<file path="src/rtl/cpu_pkg.sv">
// ---------------------------------------------------------------------------
// cpu_pkg
// Shared CPU datapath definitions.
//   wb_sel_e  : writeback source select (ALU, MEM, LUI, AUIPC, LINK); codes
//               5-7 are reserved and mean "accept and discard".
//   ld_size_e : load access size (BYTE, HALF, WORD); code 3 behaves as WORD.
//   LINK_OFS  : return-address offset added to the PC for jump-and-link.
// ---------------------------------------------------------------------------
package cpu_pkg;

  typedef enum logic [2:0] {
    WB_ALU   = 3'd0,
    WB_MEM   = 3'd1,
    WB_LUI   = 3'd2,
    WB_AUIPC = 3'd3,
    WB_LINK  = 3'd4
  } wb_sel_e;

  typedef enum logic [1:0] {
    LD_BYTE = 2'd0,
    LD_HALF = 2'd1,
    LD_WORD = 2'd2
  } ld_size_e;

  localparam int LINK_OFS = 4;

  // Codes above WB_LINK carry no result.
  function automatic logic sel_is_valid(input logic [2:0] sel);
    return sel <= 3'(WB_LINK);
  endfunction

endpackage

</file>
<file path="src/rtl/wb_format.sv">
// ---------------------------------------------------------------------------
// wb_format
// Purely combinational writeback result formatter: selects the result source
// and aligns/extends load data.  Kept separate so the load unit can reuse it.
// Ports:
//   i_sel   source select (wb_sel_e encoding, 5-7 reserved)
//   i_pc    instruction PC (zero-extended to XLEN)
//   i_imm   U-type immediate, already shifted
//   i_alu   ALU result
//   i_ramd  raw RAM word
//   i_ldsz  load size (ld_size_e, 3 treated as word)
//   i_ldu   1 = zero extend, 0 = sign extend
//   i_alo   load address low bits (byte lane)
//   o_data  formatted result (0 for reserved selects)
//   o_valid select carries a result
// ---------------------------------------------------------------------------
module wb_format
  import cpu_pkg::*;
#(
  parameter int XLEN = 32,
  parameter int PC_W = 12
) (
  input  logic [2:0]      i_sel,
  input  logic [PC_W-1:0] i_pc,
  input  logic [XLEN-1:0] i_imm,
  input  logic [XLEN-1:0] i_alu,
  input  logic [XLEN-1:0] i_ramd,
  input  logic [1:0]      i_ldsz,
  input  logic            i_ldu,
  input  logic [1:0]      i_alo,
  output logic [XLEN-1:0] o_data,
  output logic            o_valid
);

  logic [7:0]      w_byte;
  logic [15:0]     w_half;
  logic [XLEN-1:0] w_byte_ext;
  logic [XLEN-1:0] w_half_ext;
  logic [XLEN-1:0] w_load;
  logic [PC_W-1:0] w_link_pc;
  logic [XLEN-1:0] w_auipc;

  // Lane select: byte lane = alo, half lane = alo[1] (alo[0] ignored).
  assign w_byte = i_ramd[{i_alo, 3'b000} +: 8];
  assign w_half = i_ramd[{i_alo[1], 4'b0000} +: 16];

  assign w_byte_ext = {{(XLEN-8){~i_ldu & w_byte[7]}}, w_byte};
  assign w_half_ext = {{(XLEN-16){~i_ldu & w_half[15]}}, w_half};

  // Link address wraps inside the PC width before zero extension.
  assign w_link_pc = i_pc + PC_W'(LINK_OFS);
  assign w_auipc   = {{(XLEN-PC_W){1'b0}}, i_pc} + i_imm;

  always_comb begin
    w_load = i_ramd;
    case (i_ldsz)
      LD_BYTE: w_load = w_byte_ext;
      LD_HALF: w_load = w_half_ext;
      default: w_load = i_ramd;
    endcase
  end

  always_comb begin
    o_data = '0;
    case (i_sel)
      WB_ALU:   o_data = i_alu;
      WB_MEM:   o_data = w_load;
      WB_LUI:   o_data = i_imm;
      WB_AUIPC: o_data = w_auipc;
      WB_LINK:  o_data = {{(XLEN-PC_W){1'b0}}, w_link_pc};
      default:  o_data = '0;
    endcase
  end

  assign o_valid = sel_is_valid(i_sel);

endmodule

</file>
<file path="src/rtl/wb_stage_q.sv">
// ---------------------------------------------------------------------------
// wb_stage_q
// Writeback stage: formats each accepted result at enqueue time, buffers it
// in a DEPTH-entry FIFO and retires entries to the register-file write port
// under a valid/ready handshake.  Also forwards the oldest pending write and
// counts retired writes.
// Ports:
//   clk, rst            clock, synchronous active-high reset
//   in_valid/in_ready   enqueue handshake (in_ready = not full)
//   in_rd, in_sel, in_pc, in_imm, in_alu, in_ramd, in_ldsz, in_ldu, in_alo
//                       instruction result fields (see wb_format)
//   rf_we/rf_ready      dequeue handshake to the register file
//   rf_waddr, rf_wdata  head entry (held while empty)
//   fwd_valid/rd/data   copy of the register-file write port
//   busy                FIFO non-empty
//   wb_count            retired writes, wraps at 2^CNT_W
// All outputs come from registers; no input reaches an output combinationally.
// ---------------------------------------------------------------------------
module wb_stage_q
  import cpu_pkg::*;
#(
  parameter int XLEN  = 32,
  parameter int PC_W  = 12,
  parameter int DEPTH = 2,
  parameter int CNT_W = 16
) (
  input  logic             clk,
  input  logic             rst,
  input  logic             in_valid,
  output logic             in_ready,
  input  logic [4:0]       in_rd,
  input  logic [2:0]       in_sel,
  input  logic [PC_W-1:0]  in_pc,
  input  logic [XLEN-1:0]  in_imm,
  input  logic [XLEN-1:0]  in_alu,
  input  logic [XLEN-1:0]  in_ramd,
  input  logic [1:0]       in_ldsz,
  input  logic             in_ldu,
  input  logic [1:0]       in_alo,
  output logic             rf_we,
  input  logic             rf_ready,
  output logic [4:0]       rf_waddr,
  output logic [XLEN-1:0]  rf_wdata,
  output logic             fwd_valid,
  output logic [4:0]       fwd_rd,
  output logic [XLEN-1:0]  fwd_data,
  output logic             busy,
  output logic [CNT_W-1:0] wb_count
);

  localparam int AW = (DEPTH > 1) ? $clog2(DEPTH) : 1;
  localparam int CW = AW + 1;

  logic [XLEN-1:0]  w_fmt_data;
  logic             w_fmt_valid;

  logic [4:0]       r_mem_rd   [DEPTH];
  logic [XLEN-1:0]  r_mem_data [DEPTH];
  logic [AW-1:0]    r_wptr;
  logic [AW-1:0]    r_rptr;
  logic [CW-1:0]    r_count;
  logic [CNT_W-1:0] r_wb_count;
  logic [4:0]       r_out_rd;
  logic [XLEN-1:0]  r_out_data;

  logic             w_full;
  logic             w_empty;
  logic             w_accept;
  logic             w_push;
  logic             w_pop;
  logic [AW-1:0]    w_rptr_nx;
  logic [CW-1:0]    w_count_nx;
  logic             w_head_is_new;

  wb_format #(
    .XLEN (XLEN),
    .PC_W (PC_W)
  ) u_fmt (
    .i_sel   (in_sel),
    .i_pc    (in_pc),
    .i_imm   (in_imm),
    .i_alu   (in_alu),
    .i_ramd  (in_ramd),
    .i_ldsz  (in_ldsz),
    .i_ldu   (in_ldu),
    .i_alo   (in_alo),
    .o_data  (w_fmt_data),
    .o_valid (w_fmt_valid)
  );

  assign w_full  = (r_count == CW'(DEPTH));
  assign w_empty = (r_count == '0);

  // Full blocks acceptance even when a pop happens in the same cycle.
  assign w_accept = in_valid & ~w_full;
  // rd==0 and reserved selects are consumed without creating an entry.
  assign w_push   = w_accept & w_fmt_valid & (in_rd != 5'd0);
  assign w_pop    = ~w_empty & rf_ready;

  assign w_rptr_nx = w_pop ? r_rptr + AW'(1) : r_rptr;

  always_comb begin
    w_count_nx = r_count;
    case ({w_push, w_pop})
      2'b10:   w_count_nx = r_count + CW'(1);
      2'b01:   w_count_nx = r_count - CW'(1);
      default: w_count_nx = r_count;
    endcase
  end

  // The pushed entry becomes the head only if nothing else remains after
  // this cycle's pop.
  assign w_head_is_new = w_push & (r_count == CW'(w_pop));

  always_ff @(posedge clk) begin
    if (w_push) begin
      r_mem_rd[r_wptr]   <= in_rd;
      r_mem_data[r_wptr] <= w_fmt_data;
    end
  end

  always_ff @(posedge clk) begin
    if (rst) begin
      r_wptr     <= '0;
      r_rptr     <= '0;
      r_count    <= '0;
      r_wb_count <= '0;
      r_out_rd   <= '0;
      r_out_data <= '0;
    end else begin
      if (w_push) begin
        r_wptr <= r_wptr + AW'(1);
      end
      r_rptr  <= w_rptr_nx;
      r_count <= w_count_nx;
      if (w_pop) begin
        r_wb_count <= r_wb_count + CNT_W'(1);
      end
      // Registered head copy; holds the last value once the FIFO drains.
      if (w_count_nx != '0) begin
        if (w_head_is_new) begin
          r_out_rd   <= in_rd;
          r_out_data <= w_fmt_data;
        end else begin
          r_out_rd   <= r_mem_rd[w_rptr_nx];
          r_out_data <= r_mem_data[w_rptr_nx];
        end
      end
    end
  end

  assign in_ready  = ~w_full;
  assign rf_we     = ~w_empty;
  assign rf_waddr  = r_out_rd;
  assign rf_wdata  = r_out_data;
  assign fwd_valid = rf_we;
  assign fwd_rd    = r_out_rd;
  assign fwd_data  = r_out_data;
  assign busy      = ~w_empty;
  assign wb_count  = r_wb_count;

endmodule

</file>
<file path="config.mk">
export PLATFORM = asap7
export DESIGN_NAME = wb_stage_q
export DESIGN_NICKNAME = d
export VERILOG_FILES = /design/src/rtl/cpu_pkg.sv /design/src/rtl/wb_format.sv /design/src/rtl/wb_stage_q.sv
export SDC_FILE = /design/constraint.sdc
export NUM_CORES = 1
export LEC_CHECK = 0
export ABC_AREA = 1
export BUFFER_PORTS_ARGS = -buffer_cell BUFx2_ASAP7_75t_R
export CAP_MARGIN = 40
export CORE_ASPECT_RATIO = 0.6
export CORE_MARGIN = 1
export CORE_UTILIZATION = 45
export CORNER = TC
export DETAILED_ROUTE_END_ITERATION = 10
export GPL_ROUTABILITY_DRIVEN = 0
export MAX_ROUTING_LAYER = M5
export PLACE_DENSITY = 0.68
export SYNTH_ARGS = -nofsm -noshare
export SYNTH_HDL_FRONTEND = slang
export SYNTH_SLANG_ARGS = --single-unit
</file>
<file path="constraint.sdc">
# times in ps, capacitances in fF
create_clock -name clk -period 760 [get_ports clk]
set_clock_uncertainty 10 [all_clocks]
set_input_delay 114 -clock clk [delete_from_list [all_inputs] [get_ports clk]]
set_output_delay 114 -clock clk [all_outputs]
set_load 1 [all_outputs]
</file>
==> impl_metrics.tcl, run 1 <==
set metrics [dict create \
    grt_max_degree 53 \
    start_util_pct 45.99 \
    crit_type "reg2reg" \
    nets 1582 \
    min_path_type "in2reg" \
    clockBufferDepth 2 \
    p_leak_nw 142.8 \
    grt_pass1_wl_mm 5.560 \
    core-area_um2 321.2 \
    setup-tns-final_ps 0 \
    pin_count 219 \
    grt_pass1_vias 10522 \
    fmax_mhz 2002 \
    cp-start-kind "flop" \
    post_drt_via_cell_ratio 7.372 \
    ys_ff_latch 131 \
    drv_slew 0 \
    htreeDepth 4 \
    synthCells 1318 \
    layout-drive-gt1-share_pct 29.79 \
    slew_headroom_pct 31.17 \
    drt_iter0_markers 243 \
    cp_top_family "simple AND/OR/NAND/NOR gates" \
    firstDrtPassIters 4 \
    yosysMostFrequentCell "INVx1" \
    powerDensity_mw_per_mm2 4988 \
    slowest_delay_ps 68 \
    drtAntennaViolNets 0 \
    fin_crit_ps 499.5 \
    grt_overflow 0 \
    ys.flop_type "DFFHQNx1" \
    endpoint_kind "flop" \
    ys_seq_area_share_pct 25.86 \
    maxCapViolations 0 \
    syn_to_final_growth_pct 12.80 \
    track_usage_pct 13.89 \
    cts.clk_slew.worst_paths_ps 12 \
    synthesis.nets 1444 \
    worst_slew_pin_slew_ps 220.2 \
    worstPathCellList "INVx2 -> NAND2x2 -> NAND2x1 -> AO21x1 -> NOR2x2 -> AND3x1 -> OAI21x1 -> NAND2x2 -> BUFx3 -> NOR2x1 -> AOI211x1" \
    fin_crit_sh_pct 65.73 \
    yosysTopAreaCell "DFFHQNx1" \
    post-cts-setup-buffers 0 \
    setup_violations 0 \
    synth-async-reset-ratio_pct 0 \
    post_cts_resized 0 \
    m2_length_mm 1.531 \
    worstPathArrival_ps 544 \
    rsz0062_at_grt "no" \
    die_area_um2 407.1 \
    slowest_stage "OAI21x1" \
    finalHoldViolCount 0 \
    status "complete, no violations" \
    vdd_ir_drop_max_v 0.001866 \
    clk_latency_ps 78 \
    ctsHoldBuffers 0 \
    tritoncts "done" \
    dp_hpwl_mm 2.893 \
    syn-cell-area_um2 147.7 \
    top_layer "M5" \
    yosys-top-cells-count "INVx1 (154), NOR2x1 (149), AO21x1 (135), DFFHQNx1 (131), AOI21x1 (115)" \
    diodes 0 \
    crit_fanout 33 \
    yosys-top-cells-area "DFFHQNx1 (26%), AOI21x1 (9.1%), OAI21x1 (8.9%), NOR2x1 (8.8%), AO21x1 (8.0%)" \
    crit_buf_inv 2 \
    drc 0 \
    clock_sinks 131 \
    wl_m4_um 400 \
    final_area_um2 166.6 \
    wl_per_cell_um 2.297 \
    rows 51 \
    synth_cell_type_count 34 \
    dp_cells 1539 \
    die_x_um 25.39 \
    drt_wl_total_mm 3.604 \
    dpl-instance-area_um2 159.4 \
    cts_made_buffers 17 \
    port_buffers 218 \
    wl_m3_mm 1.495 \
    via_count 11566 \
    cts_root_buffer "BUFx8" \
    synth_top_cell_area_share_pct 25.86 \
    yosys_warnings 1 \
    critical_path_required_ps 804 \
    fillers 1749 \
    final-instance-count-excl-fill 1569 \
    synth_area_per_cell_um2 0.1121 \
    crit_top_cell "NAND2x2" \
    die-height_um 16.03 \
]
[layout by cell type (no fill, tap or decap), drive strengths merged, types with 10 or more instances in the layout]
cell type / Yosys / final
BUF: 110 / 254
AND2: 99 / 99
NAND2: 101 / 101
OA21: 37 / 37
OR3: 13 / 13
DFFHQN: 131 / 131
AOI22: 10 / 10
AO21: 135 / 135
OAI21: 113 / 113
AND3: 35 / 35
AOI211: 14 / 14
XNOR2: 10 / 10
AO32: 27 / 27
XOR2: 19 / 19
INV: 157 / 162
AOI21: 115 / 115
NOR2: 150 / 150
[registers in the layout, summed over array words and instances (netlist names)]
signal and cells:
r_wptr 1, r_rptr 1, fwd_rd 5, r_count 2
r_mem_data 64, r_mem_rd 10, fwd_data 32, wb_count 16
[layer usage]
layer | GRT usage [%] | vias to the layer above
M4 | 4.481 | 172
M3 | 18.00 | 733
M7 | - | -
M6 | - | 0
M5 | 3.072 | 0
M2 | 27.07 | 6047
M1 | - | 4614
[power by group]
group / internal, mW / switching, mW / leakage, nW
combinational: 0.117 / 0.137 / 102
clock: 0.189 / 0.0951 / 11.0
sequential: 0.271 / 0.0216 / 29.6
[per-stage QoR]
step	hold WS, ps	utilization, %	power (mW)	setup slack (ps)
after floorplan	51.37	-	0.5082	348.5
after global placement	52.60	49.63	0.5504	215.2
after detailed placement	53.43	49.63	0.5526	209.9
after CTS	45.62	51.87	0.8352	257.3
final	50.24	51.87	0.8312	260.5
after global routing	46.56	51.87	0.8576	238.9
[cell type report]
class | instances | area, um^2 | area share (%)
timing repair buffer | 229 | 16.85 | 10.11
tap | 102 | 2.974 | 1.785
multi-input combinational | 920 | 94.49 | 56.71
clock buffer | 25 | 6.780 | 4.069
sequential | 131 | 38.20 | 22.92
inverter | 157 | 6.911 | 4.147
clock inverter | 5 | 0.4228 | 0.2537
[worst paths after layout]
check / start / endpoint / slack (ps) / cells after the start
min reg2reg: r_mem_data[1][12]$_DFFE_PP_ / r_mem_data[1][12]$_DFFE_PP_ / 54 / 2
max: r_count[1]$_SDFF_PP0_ / fwd_rd[3]$_SDFFE_PP0P_ / 260 / 11
min: in_rd[2] / r_mem_rd[0][2]$_DFFE_PP_ / 50 / 2
max reg2reg: r_count[1]$_SDFF_PP0_ / fwd_rd[3]$_SDFFE_PP0P_ / 260 / 11
[logic make-up after synthesis]
kind of cell	Yosys count	share of synthesized area, %
flops	131	25.86
buf+inv	267	10.18
compound gates	467	34.84
xor+xnor	29	3.148
fa+ha+maj	1	0.1382
simple gates	423	25.84
(Power assumes the default switching activity.)
==> run 2: changes to the inputs <==
--- a/config.mk
+++ b/config.mk
@@ -5,7 +5,7 @@
 export SDC_FILE = /design/constraint.sdc
 export NUM_CORES = 1
 export LEC_CHECK = 0
-export ABC_AREA = 1
+export ABC_AREA = 0
 export BUFFER_PORTS_ARGS = -buffer_cell BUFx2_ASAP7_75t_R
 export CAP_MARGIN = 40
 export CORE_ASPECT_RATIO = 0.6
@@ -15,7 +15,7 @@
 export DETAILED_ROUTE_END_ITERATION = 10
 export GPL_ROUTABILITY_DRIVEN = 0
 export MAX_ROUTING_LAYER = M5
-export PLACE_DENSITY = 0.68
+export PLACE_DENSITY = 0.71
 export SYNTH_ARGS = -nofsm -noshare
 export SYNTH_HDL_FRONTEND = slang
 export SYNTH_SLANG_ARGS = --single-unit
==> constraint.sdc (replaced) <==
# times in ps, capacitances in fF
create_clock -name clk -period 450 [get_ports clk]
set_clock_uncertainty 10 [all_clocks]
set_input_delay 67.5 -clock clk [delete_from_list [all_inputs] [get_ports clk]]
set_output_delay 67.5 -clock clk [all_outputs]
set_load 1 [all_outputs]
==> run 2 against run 1 <==
Die area shrank 7.0%. Synthesized cell count shrank 15%. Power grew 67%. Worst hold slack lost 46 ps.
==> impl_metrics.tcl, run 2 <==
set metrics [dict create \
    yosys-top-cells-area "DFFHQNx1 (28%), NAND2x1 (7.5%), BUFx2 (5.9%), AO21x1 (5.9%), OA21x2 (5.5%)" \
    layout_common_cells "BUFx2 (218), DFFHQNx1 (131), NAND2x1 (116), INVx1 (99), AO21x1 (92)" \
    pre_cts_ws_ps 30.43 \
    ys_ff_latch 131 \
    syn_to_final_growth_pct 15.69 \
    synth-async-reset-ratio_pct 0 \
    clock_sinks 131 \
    rsz0062_at_grt "no" \
    clockPowerShare_pct 36.2 \
    crit_type "reg2reg" \
    port_buffers 218 \
    track_usage_pct 15.02 \
    yosysMostFrequentCell "DFFHQNx1" \
    grt_overflow 0 \
    post_drt_via_cell_ratio 8.312 \
    slew_headroom_pct 46.97 \
    fmax_mhz 2402 \
    p_int_mw 0.9882 \
    top_register "r_mem_data" \
    p_seq_share_pct 35.5 \
    cts_made_buffers 17 \
    synth_top_cell_area_share_pct 28.05 \
    cts.clk_slew.worst_paths_ps 13 \
    p_leak_nw 138.9 \
    status "complete, no violations" \
    yosys-top-cells-count "DFFHQNx1 (131), NAND2x1 (116), BUFx2 (111), INVx1 (99), AO21x1 (92)" \
    drtAntennaViolNets 0 \
    nets 1400 \
    vdd_ir_drop_max_v 0.003491 \
    drt_iter0_markers 320 \
    setup_violations 0 \
    combPwrFrac_pct 28.3 \
    cp_top_family "simple AND/OR/NAND/NOR gates" \
    drt_wl_total_mm 3.674 \
    layout-drive-gt1-share_pct 47.24 \
    crit_buf_inv 0 \
    yosysTopAreaCell "DFFHQNx1" \
    finalHoldViolCount 0 \
    yosys_warnings 1 \
    die-height_um 15.47 \
    firstDrtPassIters 5 \
    post-cts-setup-buffers 0 \
    htreeDepth 4 \
    ys.flop_type "DFFHQNx1" \
    largest_reg_flops 64 \
    crit_top_cell "OR3x1" \
    power_switching_mw 0.4029 \
    drv_slew 0 \
    die_x_um 24.46 \
    synthesis.nets 1246 \
    crit_fanout 4 \
    via_count 11512 \
    setup-tns-final_ps 0 \
    rows 49 \
    final.setup.worst_slack_ps 33.66 \
    worstPathArrival_ps 469 \
    wl_m4_um 485 \
    endpoint_kind "flop" \
    m2_length_mm 1.420 \
    fin_crit_ps 416.3 \
    powerDensity_mw_per_mm2 8831 \
    slowest_stage "OR5x1" \
    dp_hpwl_mm 2.874 \
    p_sw_share_pct 28.96 \
    die_area_um2 378.4 \
    grt_pass1_vias 10237 \
    ctsHoldBuffers 0 \
    maxCapViolations 0 \
    cts_root_buffer "BUFx8" \
    diodes 0 \
    min_path_type "in2reg" \
    wl_per_cell_um 2.653 \
    cp-start-kind "flop" \
    drc 0 \
    ys_seq_area_share_pct 28.05 \
    worstPathCellList "OR3x1 -> OR4x1 -> OR3x1 -> OR3x1 -> OR3x1 -> OR5x1 -> OAI21x1 -> AND3x2" \
    tritoncts "done" \
    slowest_delay_ps 65 \
    clockBufferDepth 2 \
    synth_cell_type_count 39 \
    core-area_um2 296.5 \
    critical_path_required_ps 502 \
    clk_latency_ps 84 \
    synth_area_per_cell_um2 0.1216 \
    synthCells 1120 \
    fin_crit_sh_pct 92.52 \
    start_util_pct 45.93 \
    worst_slew_pin_slew_ps 169.7 \
    final_common_cell "BUFx2" \
    syn-cell-area_um2 136.2 \
    wl_m3_mm 1.582 \
    grt_max_degree 35 \
    fillers 1531 \
    grt_pass1_wl_mm 5.503 \
    post_cts_resized 0 \
    pin_count 219 \
]
## run 2: cell count changes after synthesis, moves of 36 or more
cell,before,now
NOR2x1,149,24
AOI21x1,115,13
OAI21x1,113,25
INVx1,154,99
AO21x1,135,92
OA211x2,2,43
AO222x2,0,38
OA21x2,37,73
## run 2: cell type report
| cell class | count | area [um^2] | share of cell area (%) |
|---|---|---|---|
| clock buffer | 22 | 6.561 | 4.165 |
| multi-input combinational | 778 | 85.41 | 54.22 |
| sequential | 131 | 38.20 | 24.25 |
| tap | 98 | 2.858 | 1.814 |
| timing repair buffer | 247 | 18.95 | 12.03 |
| clock inverter | 10 | 1.225 | 0.7774 |
| inverter | 99 | 4.330 | 2.749 |
## run 2: layer usage
layer  vias up  track usage, %  part of all wire (%)
M3         949           20.51                    43
M7           -               -                     0
M5           0           3.850                   5.1
M4         193           4.258                    13
M6           0               -                     0
M1        4285               -                     -
M2        6085           28.18                    39
## run 2: kinds of logic (layout without fill, tap and decap cells)
family                   Yosys count  in the layout  synth area share (%)
XOR/XNOR                          47             47                 5.546
adder cells (fa/ha/maj)           11             11                 1.113
AO/OA/AOI/OAI                    368            368                 32.70
AND/OR/NAND/NOR                  352            352                 23.36
buffers and inverters            211            378                 9.229
flip-flops                       131            131                 28.05
## run 2: metrics by stage
| stage | instance area [um^2] | cells | utilization, % | hold slack, ps | power (mW) |
|---|---|---|---|---|---|
| 2_1_floorplan | 136.2 | 1120 | - | 48.65 | 0.8156 |
| 4_1_cts | 157.5 | 1385 | 53.14 | 2.814 | 1.394 |
| 6_report | 157.5 | 1385 | 53.14 | 4.184 | 1.391 |
| 3_5_place_dp | 149.8 | 1353 | 50.51 | 51.49 | 0.8941 |
| 5_1_grt | 157.5 | 1385 | 53.14 | 2.258 | 1.429 |
| 3_3_place_gp | 149.8 | 1353 | 50.51 | 51.64 | 0.8911 |
## run 2: worst paths after layout
kind / start / to / slack [ps] / cells past startpoint
worst min-delay path: in_rd[4] / r_mem_rd[0][4]$_DFFE_PP_ / 4 / 2
worst max-delay path: wb_count[1]$_SDFFE_PP0P_ / wb_count[15]$_SDFFE_PP0P_ / 34 / 8
worst max register to register: wb_count[1]$_SDFFE_PP0P_ / wb_count[15]$_SDFFE_PP0P_ / 34 / 8
worst min register to register: fwd_data[18]$_SDFFE_PP0P_ / fwd_data[18]$_SDFFE_PP0P_ / 53 / 1
## run 2: power by group through the flow
stage                     sequential [mW]  combinational, mW  clock [mW]
after floorplan                     0.498              0.317           0
after global placement              0.502              0.389           0
after detailed placement            0.502              0.392           0
after CTS                           0.494              0.394       0.507
after global routing                0.497              0.413       0.519
final                               0.493              0.394       0.504
==> run 3: changes to the inputs <==
--- a/config.mk
+++ b/config.mk
@@ -6,7 +6,7 @@
 export NUM_CORES = 1
 export LEC_CHECK = 0
 export ABC_AREA = 0
-export BUFFER_PORTS_ARGS = -buffer_cell BUFx2_ASAP7_75t_R
+export BUFFER_PORTS_ARGS = -buffer_cell BUFx3_ASAP7_75t_R
 export CAP_MARGIN = 40
 export CORE_ASPECT_RATIO = 0.6
 export CORE_MARGIN = 1
==> run 3 against run 2 <==
Core utilization rose by 1.3 points. Clock power rose by 7.3%. Sequential share of layout area fell by 0.57 points. Sequential power barely moved. Routed wire length rose by 1.2%. Global-route usage rose by 0.081 points. Via count rose by 0.22%. Largest cell class unchanged.
==> impl_metrics.tcl, run 3 (synthesis gave the netlist of run 2 again) <==
set metrics [dict create \
    largest_reg_flops 64 \
    layout-drive-gt1-share_pct 47.36 \
    drc 0 \
    vdd_ir_drop_max_v 0.003765 \
    maxCapViolations 0 \
    rrSetupSlack_ps 25 \
    cts_root_buffer "BUFx8" \
    critical_path_required_ps 505 \
    min_path_type "in2reg" \
    setup_violations 0 \
    p_leak_nw 148.8 \
    m3_usage_pct 20.31 \
    crit_type "reg2reg" \
    cp-start-kind "flop" \
    syn_to_final_growth_pct 18.49 \
    port_buffers 218 \
    clk_latency_ps 79 \
    tritoncts "done" \
    drt_wl_total_mm 3.718 \
    crit_top_cell "OR3x1" \
    htreeDepth 4 \
    start_util_pct 45.93 \
    regArea_um2 38.20 \
    pin_count 219 \
    die_area_um2 378.4 \
    rows 49 \
    cts.clk_slew.worst_paths_ps 12 \
    crit_fanout 5 \
    top_register "r_mem_data" \
    grt_pass1_vias 10155 \
    rsz0062_at_grt "no" \
    post_cts_resized 0 \
    grt_max_degree 30 \
    crit_end "wb_count[15]$_SDFFE_PP0P_" \
    finalHoldViolCount 0 \
    gr-max-usage-layer "M2" \
    post_drt_via_cell_ratio 8.312 \
    slowest_stage "OR5x1" \
    critPathLaunch "wb_count[1]$_SDFFE_PP0P_" \
    use_m4_pct 4.631 \
    layout_common_cells "BUFx3 (245), DFFHQNx1 (131), NAND2x1 (116), INVx1 (99), AO21x1 (92)" \
    status "complete, no violations" \
    core-area_um2 296.5 \
    grt_overflow 0 \
    setup-tns-final_ps 0 \
    nets 1403 \
    firstDrtPassIters 4 \
    hold_slack_ps 3.043 \
    powerDensity_mw_per_mm2 8956 \
    track_usage_pct 15.10 \
    wl_per_cell_um 2.679 \
    m2_usage_pct 28.60 \
    worstPathArrival_ps 479 \
    fin_crit_ps 424.5 \
    die_x_um 24.46 \
    rr_worst_depth 8 \
    via_count 11537 \
    grt_pass1_wl_mm 5.529 \
    drtAntennaViolNets 0 \
    reg2reg_from "wb_count[1]$_SDFFE_PP0P_" \
    drv_slew 0 \
    r2r_end "wb_count[15]$_SDFFE_PP0P_" \
    worstPathCellList "OR3x1 -> OR4x1 -> OR3x1 -> OR3x1 -> OR3x1 -> OR5x1 -> OAI21x1 -> AND3x2" \
    multi_input_area_um2 85.41 \
    fmax_mhz 2356 \
    final_common_cell "BUFx3" \
    slowest_delay_ps 67 \
    clockBufferDepth 2 \
    die-height_um 15.47 \
    fillers 1525 \
    cts_made_buffers 17 \
    post-cts-setup-buffers 0 \
    endpoint_kind "flop" \
    diodes 0 \
    slew_headroom_pct 43.36 \
    drt_iter0_markers 334 \
    dp_cells 1356 \
    fin_crit_sh_pct 94.33 \
    final-instance-count-excl-fill 1388 \
    ctsHoldBuffers 0 \
    worst_slew_pin_slew_ps 181.3 \
    clock_sinks 131 \
    dp_hpwl_mm 2.910 \
]
## run 3: cell types whose count changed in the layout (fill, tap and decap cells not counted), sizes merged
| cell | change |
|---|---|
| BUF | +5 |
| INV | -2 |
## run 3: final cells by class
type,instances,share of cell area [%]
inverter,99,2.684
clock inverter,8,0.6506
tap,98,1.771
clock buffer,24,4.554
multi-input combinational,778,52.93
timing repair buffer,250,13.73
sequential,131,23.67
## run 3: metrics by stage
stage	setup slack [ps]	utilization, %	area, um^2	power (mW)
after floorplan	43.80	-	136.2	0.8156
after global placement	28.31	51.59	153.0	0.9076
after detailed placement	25.02	51.59	153.0	0.9103
after CTS	28.46	54.42	161.4	1.447
after global routing	14.09	54.42	161.4	1.482
final	25.50	54.42	161.4	1.445
## run 3: worst max-delay path: cells and delay by family, from the launching register on
| family | cells | cell delay, ps |
|---|---|---|
| AO/OA/AOI/OAI | 1 | 17 |
| AND/OR/NAND/NOR | 7 | 318 |
| flip-flops | 1 | 64 |
## run 3: power by group
group | switching, mW | internal, mW
clock | 0.181 | 0.360
combinational | 0.182 | 0.229
sequential | 0.0418 | 0.452
total | 0.405 | 1.04
## run 3: routing by layer
| layer | vias up | wire, um |
|---|---|---|
| M6 | 0 | 0 |
| M2 | 6167 | 1481 |
| M1 | 4291 | - |
| M4 | 195 | 467 |
| M7 | - | 0 |
| M3 | 884 | 1589 |
| M5 | 0 | 179 |
## run 3: worst min path at each step
stage	slack (ps)	to	depth (start not counted)	from
final	3	r_mem_rd[0][2]$_DFFE_PP_	2	in_rd[2]
after global routing	1	r_mem_rd[0][0]$_DFFE_PP_	2	in_rd[0]
after CTS	1	r_mem_rd[0][2]$_DFFE_PP_	2	in_rd[2]
after detailed placement	51	fwd_data[17]$_SDFFE_PP0P_	1	fwd_data[17]$_SDFFE_PP0P_
after global placement	51	fwd_data[19]$_SDFFE_PP0P_	1	fwd_data[19]$_SDFFE_PP0P_
after floorplan	49	fwd_data[12]$_SDFFE_PP0P_	1	fwd_data[12]$_SDFFE_PP0P_
